File: config.mk
export PLATFORM = asap7
export DESIGN_NAME = umem_arbiter_flat
export DESIGN_NICKNAME = d
export VERILOG_FILES = /design/src/rtl/umem_arbiter_if.sv /design/src/rtl/umem_arbiter.sv /design/src/flat_wrapper.sv
export SDC_FILE = /design/constraint.sdc
export NUM_CORES = 1
export LEC_CHECK = 0
export BUFFER_PORTS_ARGS = -buffer_cell BUFx2_ASAP7_75t_R
export CAP_MARGIN = 40
export CORE_ASPECT_RATIO = 1.25
export CORE_MARGIN = 1
export CORE_UTILIZATION = 50
export CORNER = TC
export DETAILED_ROUTE_END_ITERATION = 10
export GPL_ROUTABILITY_DRIVEN = 1
export HOLD_SLACK_MARGIN = 15.0
export PLACE_DENSITY = 0.81
export RECOVER_POWER = 100
export SYNTH_ARGS = -nofsm -noshare
export SYNTH_HDL_FRONTEND = slang
export SYNTH_SLANG_ARGS = --single-unit
File: constraint.sdc
# times in ps, capacitances in fF
create_clock -name CLOCK_50 -period 370 [get_ports CLOCK_50]
set_clock_uncertainty 15 [all_clocks]
set_input_delay 0 -clock CLOCK_50 [delete_from_list [all_inputs] [get_ports CLOCK_50]]
set_output_delay 0 -clock CLOCK_50 [all_outputs]
set_load 5 [all_outputs]
File: src/rtl/umem_arbiter_if.sv
// rtl/umem_arbiter_if.sv - fetch, data and memory-side signals of the unified memory arbiter
interface umem_arbiter_if #(
  parameter int AW = 12
);
  // Instruction-fetch port (read-only)
  logic          if_req;
  logic [AW-1:0] if_addr;
  logic          if_ack;
  logic [63:0]   if_rdata;
  logic          if_err;

  // Load/store data port
  logic          d_req;
  logic          d_we;
  logic [AW-1:0] d_addr;
  logic [63:0]   d_wdata;
  logic [7:0]    d_wstrb;
  logic          d_ack;
  logic [63:0]   d_rdata;
  logic          d_err;

  // Single-port block RAM side
  logic          mem_en;
  logic          mem_we;
  logic [7:0]    mem_be;
  logic [AW-1:0] mem_addr;
  logic [63:0]   mem_wdata;
  logic [63:0]   mem_rdata;

  // Arbiter view
  modport slave (
    input  if_req, if_addr, d_req, d_we, d_addr, d_wdata, d_wstrb, mem_rdata,
    output if_ack, if_rdata, if_err, d_ack, d_rdata, d_err,
    output mem_en, mem_we, mem_be, mem_addr, mem_wdata
  );

  // Requester and memory view
  modport master (
    output if_req, if_addr, d_req, d_we, d_addr, d_wdata, d_wstrb, mem_rdata,
    input  if_ack, if_rdata, if_err, d_ack, d_rdata, d_err,
    input  mem_en, mem_we, mem_be, mem_addr, mem_wdata
  );
endinterface

File: src/rtl/umem_arbiter.sv
// rtl/umem_arbiter.sv - data-over-fetch arbiter for the single-port 64-bit unified memory
module umem_arbiter #(
  parameter int DEPTH      = 3000,
  parameter int AW         = 12,
  parameter int MAX_STREAK = 4
) (
  input logic           CLOCK_50,
  input logic           KEY0,
  umem_arbiter_if.slave bus
);

  localparam int SW = $clog2(MAX_STREAK + 1);

  typedef enum logic [1:0] {
    S_IDLE,
    S_ISSUE,
    S_WAIT,
    S_ACK
  } state_t;

  state_t        state;
  state_t        state_nx;

  // Grant decision, valid only while idle
  logic          grant;
  logic          grant_d;
  logic [AW-1:0] grant_addr;
  logic          grant_oor;

  // Captured transaction
  logic          owner_d;
  logic          cap_we;
  logic          err_q;
  logic [SW-1:0] streak;

  logic [63:0]   if_rdata_q;
  logic [63:0]   d_rdata_q;
  logic [7:0]    mem_be_q;
  logic [AW-1:0] mem_addr_q;
  logic [63:0]   mem_wdata_q;

  // State register
  always_ff @(posedge CLOCK_50) begin
    if (!KEY0) begin
      state <= S_IDLE;
    end else begin
      state <= state_nx;
    end
  end

  // Arbitration and next-state; fetch wins a tie only once data has hit its streak limit
  always_comb begin
    state_nx   = state;
    grant      = 1'b0;
    grant_d    = 1'b0;
    grant_addr = bus.if_addr;
    grant_oor  = 1'b0;
    case (state)
      S_IDLE: begin
        if (bus.d_req || bus.if_req) begin
          grant      = 1'b1;
          grant_d    = bus.d_req && (!bus.if_req || (streak != SW'(MAX_STREAK)));
          grant_addr = grant_d ? bus.d_addr : bus.if_addr;
          grant_oor  = ({1'b0, grant_addr} >= (AW + 1)'(DEPTH));
          state_nx   = grant_oor ? S_ACK : S_ISSUE;
        end
      end
      S_ISSUE: state_nx = S_WAIT;
      S_WAIT:  state_nx = S_ACK;
      S_ACK:   state_nx = S_IDLE;
      default: state_nx = S_IDLE;
    endcase
  end

  // Grant capture, streak tracking and read-data return
  always_ff @(posedge CLOCK_50) begin
    if (!KEY0) begin
      owner_d     <= 1'b0;
      cap_we      <= 1'b0;
      err_q       <= 1'b0;
      streak      <= '0;
      if_rdata_q  <= '0;
      d_rdata_q   <= '0;
      mem_be_q    <= '0;
      mem_addr_q  <= '0;
      mem_wdata_q <= '0;
    end else begin
      if (grant) begin
        owner_d <= grant_d;
        cap_we  <= grant_d && bus.d_we;
        err_q   <= grant_oor;
        // Out-of-range grants never reach the memory, so its bus keeps the last issued values
        if (!grant_oor) begin
          mem_addr_q <= grant_addr;
          mem_be_q   <= (grant_d && bus.d_we) ? bus.d_wstrb : 8'hFF;
          if (grant_d) begin
            mem_wdata_q <= bus.d_wdata;
          end
        end
        if (grant_d && bus.if_req) begin
          if (streak != SW'(MAX_STREAK)) begin
            streak <= streak + SW'(1);
          end
        end else begin
          streak <= '0;
        end
      end
      // Memory data is valid during WAIT; write accesses leave both read registers alone
      if (state == S_WAIT && !cap_we) begin
        if (owner_d) begin
          d_rdata_q <= bus.mem_rdata;
        end else begin
          if_rdata_q <= bus.mem_rdata;
        end
      end
    end
  end

  assign bus.if_ack    = (state == S_ACK) && !owner_d;
  assign bus.d_ack     = (state == S_ACK) && owner_d;
  assign bus.if_err    = bus.if_ack && err_q;
  assign bus.d_err     = bus.d_ack && err_q;
  assign bus.if_rdata  = if_rdata_q;
  assign bus.d_rdata   = d_rdata_q;

  assign bus.mem_en    = (state == S_ISSUE);
  assign bus.mem_we    = (state == S_ISSUE) && owner_d && cap_we;
  assign bus.mem_be    = mem_be_q;
  assign bus.mem_addr  = mem_addr_q;
  assign bus.mem_wdata = mem_wdata_q;

endmodule

File: src/flat_wrapper.sv
// flat-port wrapper written by rule: the top's interface ports become plain ports
module umem_arbiter_flat 
#(
  parameter int DEPTH      = 3000,
  parameter int AW         = 12,
  parameter int MAX_STREAK = 4
)
  (CLOCK_50, KEY0, bus_if_req, bus_if_addr, bus_d_req, bus_d_we, bus_d_addr, bus_d_wdata, bus_d_wstrb, bus_mem_rdata, bus_if_ack, bus_if_rdata, bus_if_err, bus_d_ack, bus_d_rdata, bus_d_err, bus_mem_en, bus_mem_we, bus_mem_be, bus_mem_addr, bus_mem_wdata);
  umem_arbiter_if #(.AW(AW)) bus_i ();
  input logic CLOCK_50;
  input logic KEY0;
  input wire logic [$bits(bus_i.if_req)-1:0] bus_if_req;
  input wire logic [$bits(bus_i.if_addr)-1:0] bus_if_addr;
  input wire logic [$bits(bus_i.d_req)-1:0] bus_d_req;
  input wire logic [$bits(bus_i.d_we)-1:0] bus_d_we;
  input wire logic [$bits(bus_i.d_addr)-1:0] bus_d_addr;
  input wire logic [$bits(bus_i.d_wdata)-1:0] bus_d_wdata;
  input wire logic [$bits(bus_i.d_wstrb)-1:0] bus_d_wstrb;
  input wire logic [$bits(bus_i.mem_rdata)-1:0] bus_mem_rdata;
  output wire logic [$bits(bus_i.if_ack)-1:0] bus_if_ack;
  output wire logic [$bits(bus_i.if_rdata)-1:0] bus_if_rdata;
  output wire logic [$bits(bus_i.if_err)-1:0] bus_if_err;
  output wire logic [$bits(bus_i.d_ack)-1:0] bus_d_ack;
  output wire logic [$bits(bus_i.d_rdata)-1:0] bus_d_rdata;
  output wire logic [$bits(bus_i.d_err)-1:0] bus_d_err;
  output wire logic [$bits(bus_i.mem_en)-1:0] bus_mem_en;
  output wire logic [$bits(bus_i.mem_we)-1:0] bus_mem_we;
  output wire logic [$bits(bus_i.mem_be)-1:0] bus_mem_be;
  output wire logic [$bits(bus_i.mem_addr)-1:0] bus_mem_addr;
  output wire logic [$bits(bus_i.mem_wdata)-1:0] bus_mem_wdata;
  assign bus_i.if_req = bus_if_req;
  assign bus_i.if_addr = bus_if_addr;
  assign bus_i.d_req = bus_d_req;
  assign bus_i.d_we = bus_d_we;
  assign bus_i.d_addr = bus_d_addr;
  assign bus_i.d_wdata = bus_d_wdata;
  assign bus_i.d_wstrb = bus_d_wstrb;
  assign bus_i.mem_rdata = bus_mem_rdata;
  assign bus_if_ack = bus_i.if_ack;
  assign bus_if_rdata = bus_i.if_rdata;
  assign bus_if_err = bus_i.if_err;
  assign bus_d_ack = bus_i.d_ack;
  assign bus_d_rdata = bus_i.d_rdata;
  assign bus_d_err = bus_i.d_err;
  assign bus_mem_en = bus_i.mem_en;
  assign bus_mem_we = bus_i.mem_we;
  assign bus_mem_be = bus_i.mem_be;
  assign bus_mem_addr = bus_i.mem_addr;
  assign bus_mem_wdata = bus_i.mem_wdata;
  umem_arbiter #(.DEPTH(DEPTH), .AW(AW), .MAX_STREAK(MAX_STREAK)) u_core (.CLOCK_50(CLOCK_50), .KEY0(KEY0), .bus(bus_i));
endmodule
## Word-level counts from Yosys, hierarchy flattened

Cells that the tools add are included.

| word-level totals | value |
|---|---|
| memories | 0 |
| register bits | 220 |
| ROM bits | 0 |
| latch bits | 0 |
| RAM bits | 0 |
| output and inout port bits | 218 |

| operators by class | value |
|---|---|
| muxes and demuxes | 15 |
| add/sub/neg operators | 1 |
| reductions and logical operators | 21 |
| shift operators | 0 |
| div/mod/pow operators | 0 |
| magnitude comparators | 1 |
| multipliers | 0 |
| bitwise gates (word level) | 2 |
| eq/ne operators | 6 |

Operators with widths:

| kind | number |
|---|---|
| 2-to-1 mux 12 bit | 3 |
| >= comparator 12 bit, second input constant | 1 |
| logical AND 1 bit | 10 |
| 2-to-1 mux 8 bit | 1 |
| case mux 2 bit (4 select lines) | 1 |
| AND reduction 2 bit | 4 |
| 2-to-1 mux 1 bit | 6 |
| 2-to-1 mux 3 bit | 2 |
| == test 2 bit, second input constant | 2 |
| 2-to-1 mux 2 bit | 2 |
| adder 3 x 1 -> 3 bit, second input constant | 1 |
| logical NOT 1 bit | 3 |
| != test 3 bit, second input constant | 1 |
| AND reduction 3 bit | 1 |
| == test 2 x 1 -> 1 bit, second input constant | 1 |
| logical NOT 2 bit | 1 |
| logical OR 1 bit | 2 |
| != test 2 x 1 -> 1 bit, second input constant | 1 |
| != test 2 bit, second input constant | 1 |
| NOT 1 bit | 2 |

## Logic depth before layout (Yosys ltp)

| depth | value |
|---|---|
| depth after elaboration | 9 |
| mapped depth | 7 |
| gate-level depth less buffers | 5 |

## Least setup slack after synthesis

Ideal clock, no wire load.

| path | value |
|---|---|
| path type | reg-to-reg |
| start point | register u_core.state[1] |
| end point | register u_core.d_rdata_q[43] (netlist: u_core.bus.d_rdata[43]) |
| setup time | 20.1 ps |
| stages on the path, launching flop included | 7 |
| path slack | 88.8 ps |
| clock period less this slack | 281.2 ps |
| arrival | 246.1 ps |
| data required time | 334.9 ps |
| path through | DFFHQNx1 INVx1 AND3x1 BUFx2 BUFx2 AO21x1 OA211x2 |

| between the ends | value |
|---|---|
| cells in the longest elaborated chain, start to end | 3 |

Ends and longest elaborated chain:

| item | RTL line | RTL |
|---|---|---|
| start, declared | umem_arbiter.sv:21 | `state_t state;` |
| start signal, assigned | umem_arbiter.sv:47 | `state <= state_nx;` |
| == test 2 bit | umem_arbiter.sv:109 | `if (state == S_WAIT && !cap_we) begin` |
| logical AND 1 bit | umem_arbiter.sv:109 |  |
| AND reduction 2 bit (no source line) | n/a |  |
| end signal, assigned | umem_arbiter.sv:111 | `d_rdata_q <= bus.mem_rdata;` |
| end, declared | umem_arbiter.sv:37 | `logic [63:0] d_rdata_q;` |

No other way between the ends.
A chain may end at the register's enable or synchronous reset.

## Worst setup path after layout

| path | value |
|---|---|
| start point | register u_core.streak[1] |
| end point | register u_core.mem_wdata_q[61] (netlist: u_core.bus.mem_wdata[61]) |

| between the ends | value |
|---|---|
| cells in the longest elaborated chain, start to end | 9 |
| elaborated cells on any way between the ends | 11 |
| those cells by class | 1 x order compare; 1 x eq/ne; 5 x mux; 1 x bitwise; 3 x reduce/logical |

Ends and longest elaborated chain:

| item | RTL line | RTL |
|---|---|---|
| start, declared | umem_arbiter.sv:34 | `logic [SW-1:0] streak;` |
| start signal, assigned | umem_arbiter.sv:102 | `streak <= streak + SW'(1);` |
| != test 3 bit * | umem_arbiter.sv:62 | `grant_d = bus.d_req && (!bus.if_req \|\| (streak != SW'(MAX_STREAK)));` |
| logical OR 1 bit * | umem_arbiter.sv:62 |  |
| logical AND 1 bit * | umem_arbiter.sv:62 |  |
| 2-to-1 mux 12 bit | umem_arbiter.sv:63 | `grant_addr = grant_d ? bus.d_addr : bus.if_addr;` |
| >= comparator 12 bit | umem_arbiter.sv:64 | `grant_oor = ({1'b0, grant_addr} >= (AW + 1)'(DEPTH));` |
| 2-to-1 mux 1 bit | umem_arbiter.sv:60 | `if (bus.d_req \|\| bus.if_req) begin` |
| 2-to-1 mux 1 bit | umem_arbiter.sv:58 | `case (state)` |
| NOT 1 bit (no source line) | n/a |  |
| AND reduction 3 bit (no source line) * | n/a |  |
| end signal, assigned | umem_arbiter.sv:97 | `mem_wdata_q <= bus.d_wdata;` |
| end, declared | umem_arbiter.sv:40 | `logic [63:0] mem_wdata_q;` |

Mark *: on every way between the ends. The rest lies on a longest branch, timed or not.

==> impl_metrics.csv <==
group,metric,value,unit
worst_setup_path,cp-end-kind,"register",
place,dp_cells,1486,
place,place_congestion,0.5808,
synthesis,synth_common_cells,"INVx1, DFFHQNx1, OA211x2",
sta,layout_worst_path_cycle_share,99.27,%
synthesis,synth_area_per_cell,0.1277,um2
clock_network,cts_buffer_depth,3,
sta,setup_tns,0,ps
detailed_routing,wl_m3,2.835,mm
die,chipHeight,20.21,um
die,dieArea,334.7,um2
global_routing,grt_pass1_wl,6.251,mm
synthesis,synth_top_area_cell,"DFFHQNx1",
synthesis,yosysMostFrequentCell,"INVx1",
power_and_ir_drop,power_density,9236,nW/um2
final_layout,finalNonFillerCells,2202,
synthesis,yosysUniqueCellTypes,22,
power_and_ir_drop,ir_worst_vdd,0.003425,V
synthesis,synth_ff_type,"DFFHQNx1",
synthesis,synth.ff_latch_count,220,
global_routing,grt_pass1_vias,12217,
detailed_routing,wl_m4,633,um
sta,holdWs,-45.12,ps
die,fp.dieW,16.56,um
detailed_routing,vias,15159,
clock_network,clkSinkCount,220,
sta,slew_headroom,45.20,%
global_routing,groute.usage.overall,14.24,%
sta,finalSetupViolCount,0,
synthesis,seq_area_frac_synth,48.39,%
clock_network,path_clk_slew,18,ps
die,start_util,50.45,%
worst_setup_path,cp_max_fo,72,
worst_setup_path,r2r_setup_slack,3,ps
hold_path,hp-class,"in2reg",
detailed_routing,drc,0,
detailed_routing,wl_m2,1.429,mm
sta,hold_violations,93,
die,design.core.area,262.8,um2
sta,max_freq,2.723,GHz
hold_path,min_from,"bus_d_addr[0]",
worst_setup_path,crit_type,"reg2reg",
power_and_ir_drop,p_leak,0.2074,uW
worst_setup_path,crit_chain,"AND2x2 -> AO31x2 -> OR3x1 -> BUFx6f -> NAND2x1 -> OA211x2 -> BUFx2",
global_routing,overflow,0,
worst_setup_path,worstSetupStartpoint,"u_core.streak[1]",
final_layout,fillerInstances,861,
detailed_routing,dr.pass1.iters,4,
worst_setup_path,crit_path_max_incr_delay,69,ps
clock_network,cts_tree,"built",
detailed_routing,dr.first_iter.drc_count,428,
clock_network,cts_resized,0,
sta,tightestPinTransition,175.4,ps
detailed_routing,wl_per_cell,2.400,um
worst_setup_path,cp.required,438,ps
place,io_buffers,382,
clock_network,cts.root.buffer_cell,"BUFx4",
clock_network,numCtsBuffers,25,
final_layout,diodes,0,
clock_network,clock_latency,95,ps
place,place_hpwl,2.449,mm
worst_setup_path,r2r_start,"u_core.streak[1]",
worst_setup_path,cp_slowest_cell,"DFFHQNx1",
synthesis,synthArstFlopShare,0,%
synthesis,synthCells,1038,
synthesis,synthTopCellsByArea,"DFFHQNx1, OA211x2, AO21x1, INVx1, NAND2x1",
final_layout,nNetsFinal,2222,
synthesis,synth_fp_nets,1203,
sta,rsz0062_at_grt,"no",
final_layout,syn2layout_area_growth,61.55,%
run_status,violations,"negative hold slack",
synthesis,syn-cell-area,132.6,um2
run,drv_cap,0,
clock_network,cts_hold_buf,308,
die,num_rows,67,
synthesis,yosys_warnings,1,
worst_setup_path,cp.arrival,435,ps
sta,period_needed,367.3,ps
clock_network,post-cts-setup-buffers,0,
run_status,run_status,"finished with violations",
detailed_routing,routed_wl,5.285,mm
die,pin_count,383,
detailed_routing,ant_nets,0,
synthesis,synth_top_area_share,48.39,%
final_layout,drive_above_1_share,65.47,%
detailed_routing,drt-vias-per-instance,6.884,
worst_setup_path,startpoint_type,"register",
global_routing,grt_max_degree,75,
sta,slew_violations,0,
clock_network,ctsHtreeMaxLevel,1,
[power breakdown]
group          switching [uW]  leakage, uW  internal [uW]
Sequential               31.5       0.0491            798
Clock                     249      0.00711            269
Combinational             329        0.151            301
[worst max-delay path, delay by kind of cell, from the launching register on]
kind                   cells  cell delay [ps]
AOI/OAI and AO/OA          2               56
buffers and inverters      2               58
DFF                        1               69
and+or+nand+nor            3              109
[worst paths after layout]
path / endpoint / depth (start not counted)
hold / removal: u_core.bus.mem_addr[0] / 4
setup / recovery: u_core.bus.mem_wdata[61] / 7
setup reg to reg: u_core.bus.mem_wdata[61] / 7
hold reg to reg: u_core.err_q / 2
[placed cells by master (no fill, tap or decap)]
| cell | count |
|---|---|
| BUFx3 | 9 |
| NAND2x1 | 71 |
| AO31x2 | 2 |
| AOI21x1 | 3 |
| BUFx8 | 22 |
| AND2x4 | 1 |
| INVx1 | 224 |
| OA221x2 | 1 |
| NOR3x1 | 1 |
| BUFx2 | 1068 |
| OR2x2 | 3 |
| OA211x2 | 214 |
| OA21x2 | 5 |
| DFFHQNx2 | 1 |
| AND2x2 | 8 |
| BUFx4 | 3 |
| OA31x2 | 1 |
| INVx2 | 1 |
| AO32x1 | 1 |
| NOR2x1 | 6 |
| BUFx6f | 6 |
| AND3x1 | 20 |
| OR3x1 | 4 |
| DFFHQNx1 | 219 |
| AO21x1 | 156 |
| BUFx4f | 9 |
| OR4x1 | 9 |
[flip-flops by register name (all words and copies together), names as in the netlist]
signal,cells
u_core.cap_we,1
u_core.state,2
u_core.bus.mem_wdata,64
u_core.bus.mem_be,8
u_core.bus.if_rdata,64
u_core.owner_d,1
u_core.bus.d_rdata,64
u_core.err_q,1
u_core.bus.mem_addr,12
u_core.streak,3
[cells by family after synthesis]
family	Yosys count	synth area share (%)
AND/OR/NAND/NOR	123	8.314
AO/OA/AOI/OAI	383	30.55
buffers and inverters	312	12.75
flip-flops	220	48.39
[per-stage QoR]
stage / util [%] / cell area [um2] / setup WS [ps] / power, uW
floorplan: - / 132.6 / 88.81 / 1195
global placement: 60.66 / 159.4 / 59.82 / 1307
detailed placement: 60.66 / 159.4 / 57.69 / 1310
CTS: 71.29 / 187.3 / 41.92 / 1861
global route: 81.51 / 214.2 / 1.051 / 2009
finish: 81.51 / 214.2 / 2.707 / 1978
[area by class of cell]
cell class	instances	area [um2]	area share (%)
clock buffers	38	5.497	2.566
flip-flops and latches	220	64.17	29.96
inverters	225	9.856	4.602
repair buffers	1079	79.23	36.99
well taps	134	3.907	1.824
multi-input cells	506	51.53	24.06
[layer usage]
layer	track usage (%)	vias to the layer above	share of wire, %
M3	30.86	1531	54
M2	26.84	7752	27
M5	5.339	6	7.3
M1	-	5496	-
M6	0	2	0
M7	0	-	0
M4	6.151	372	12
No activity file was read; power rests on OpenSTA's default activity.
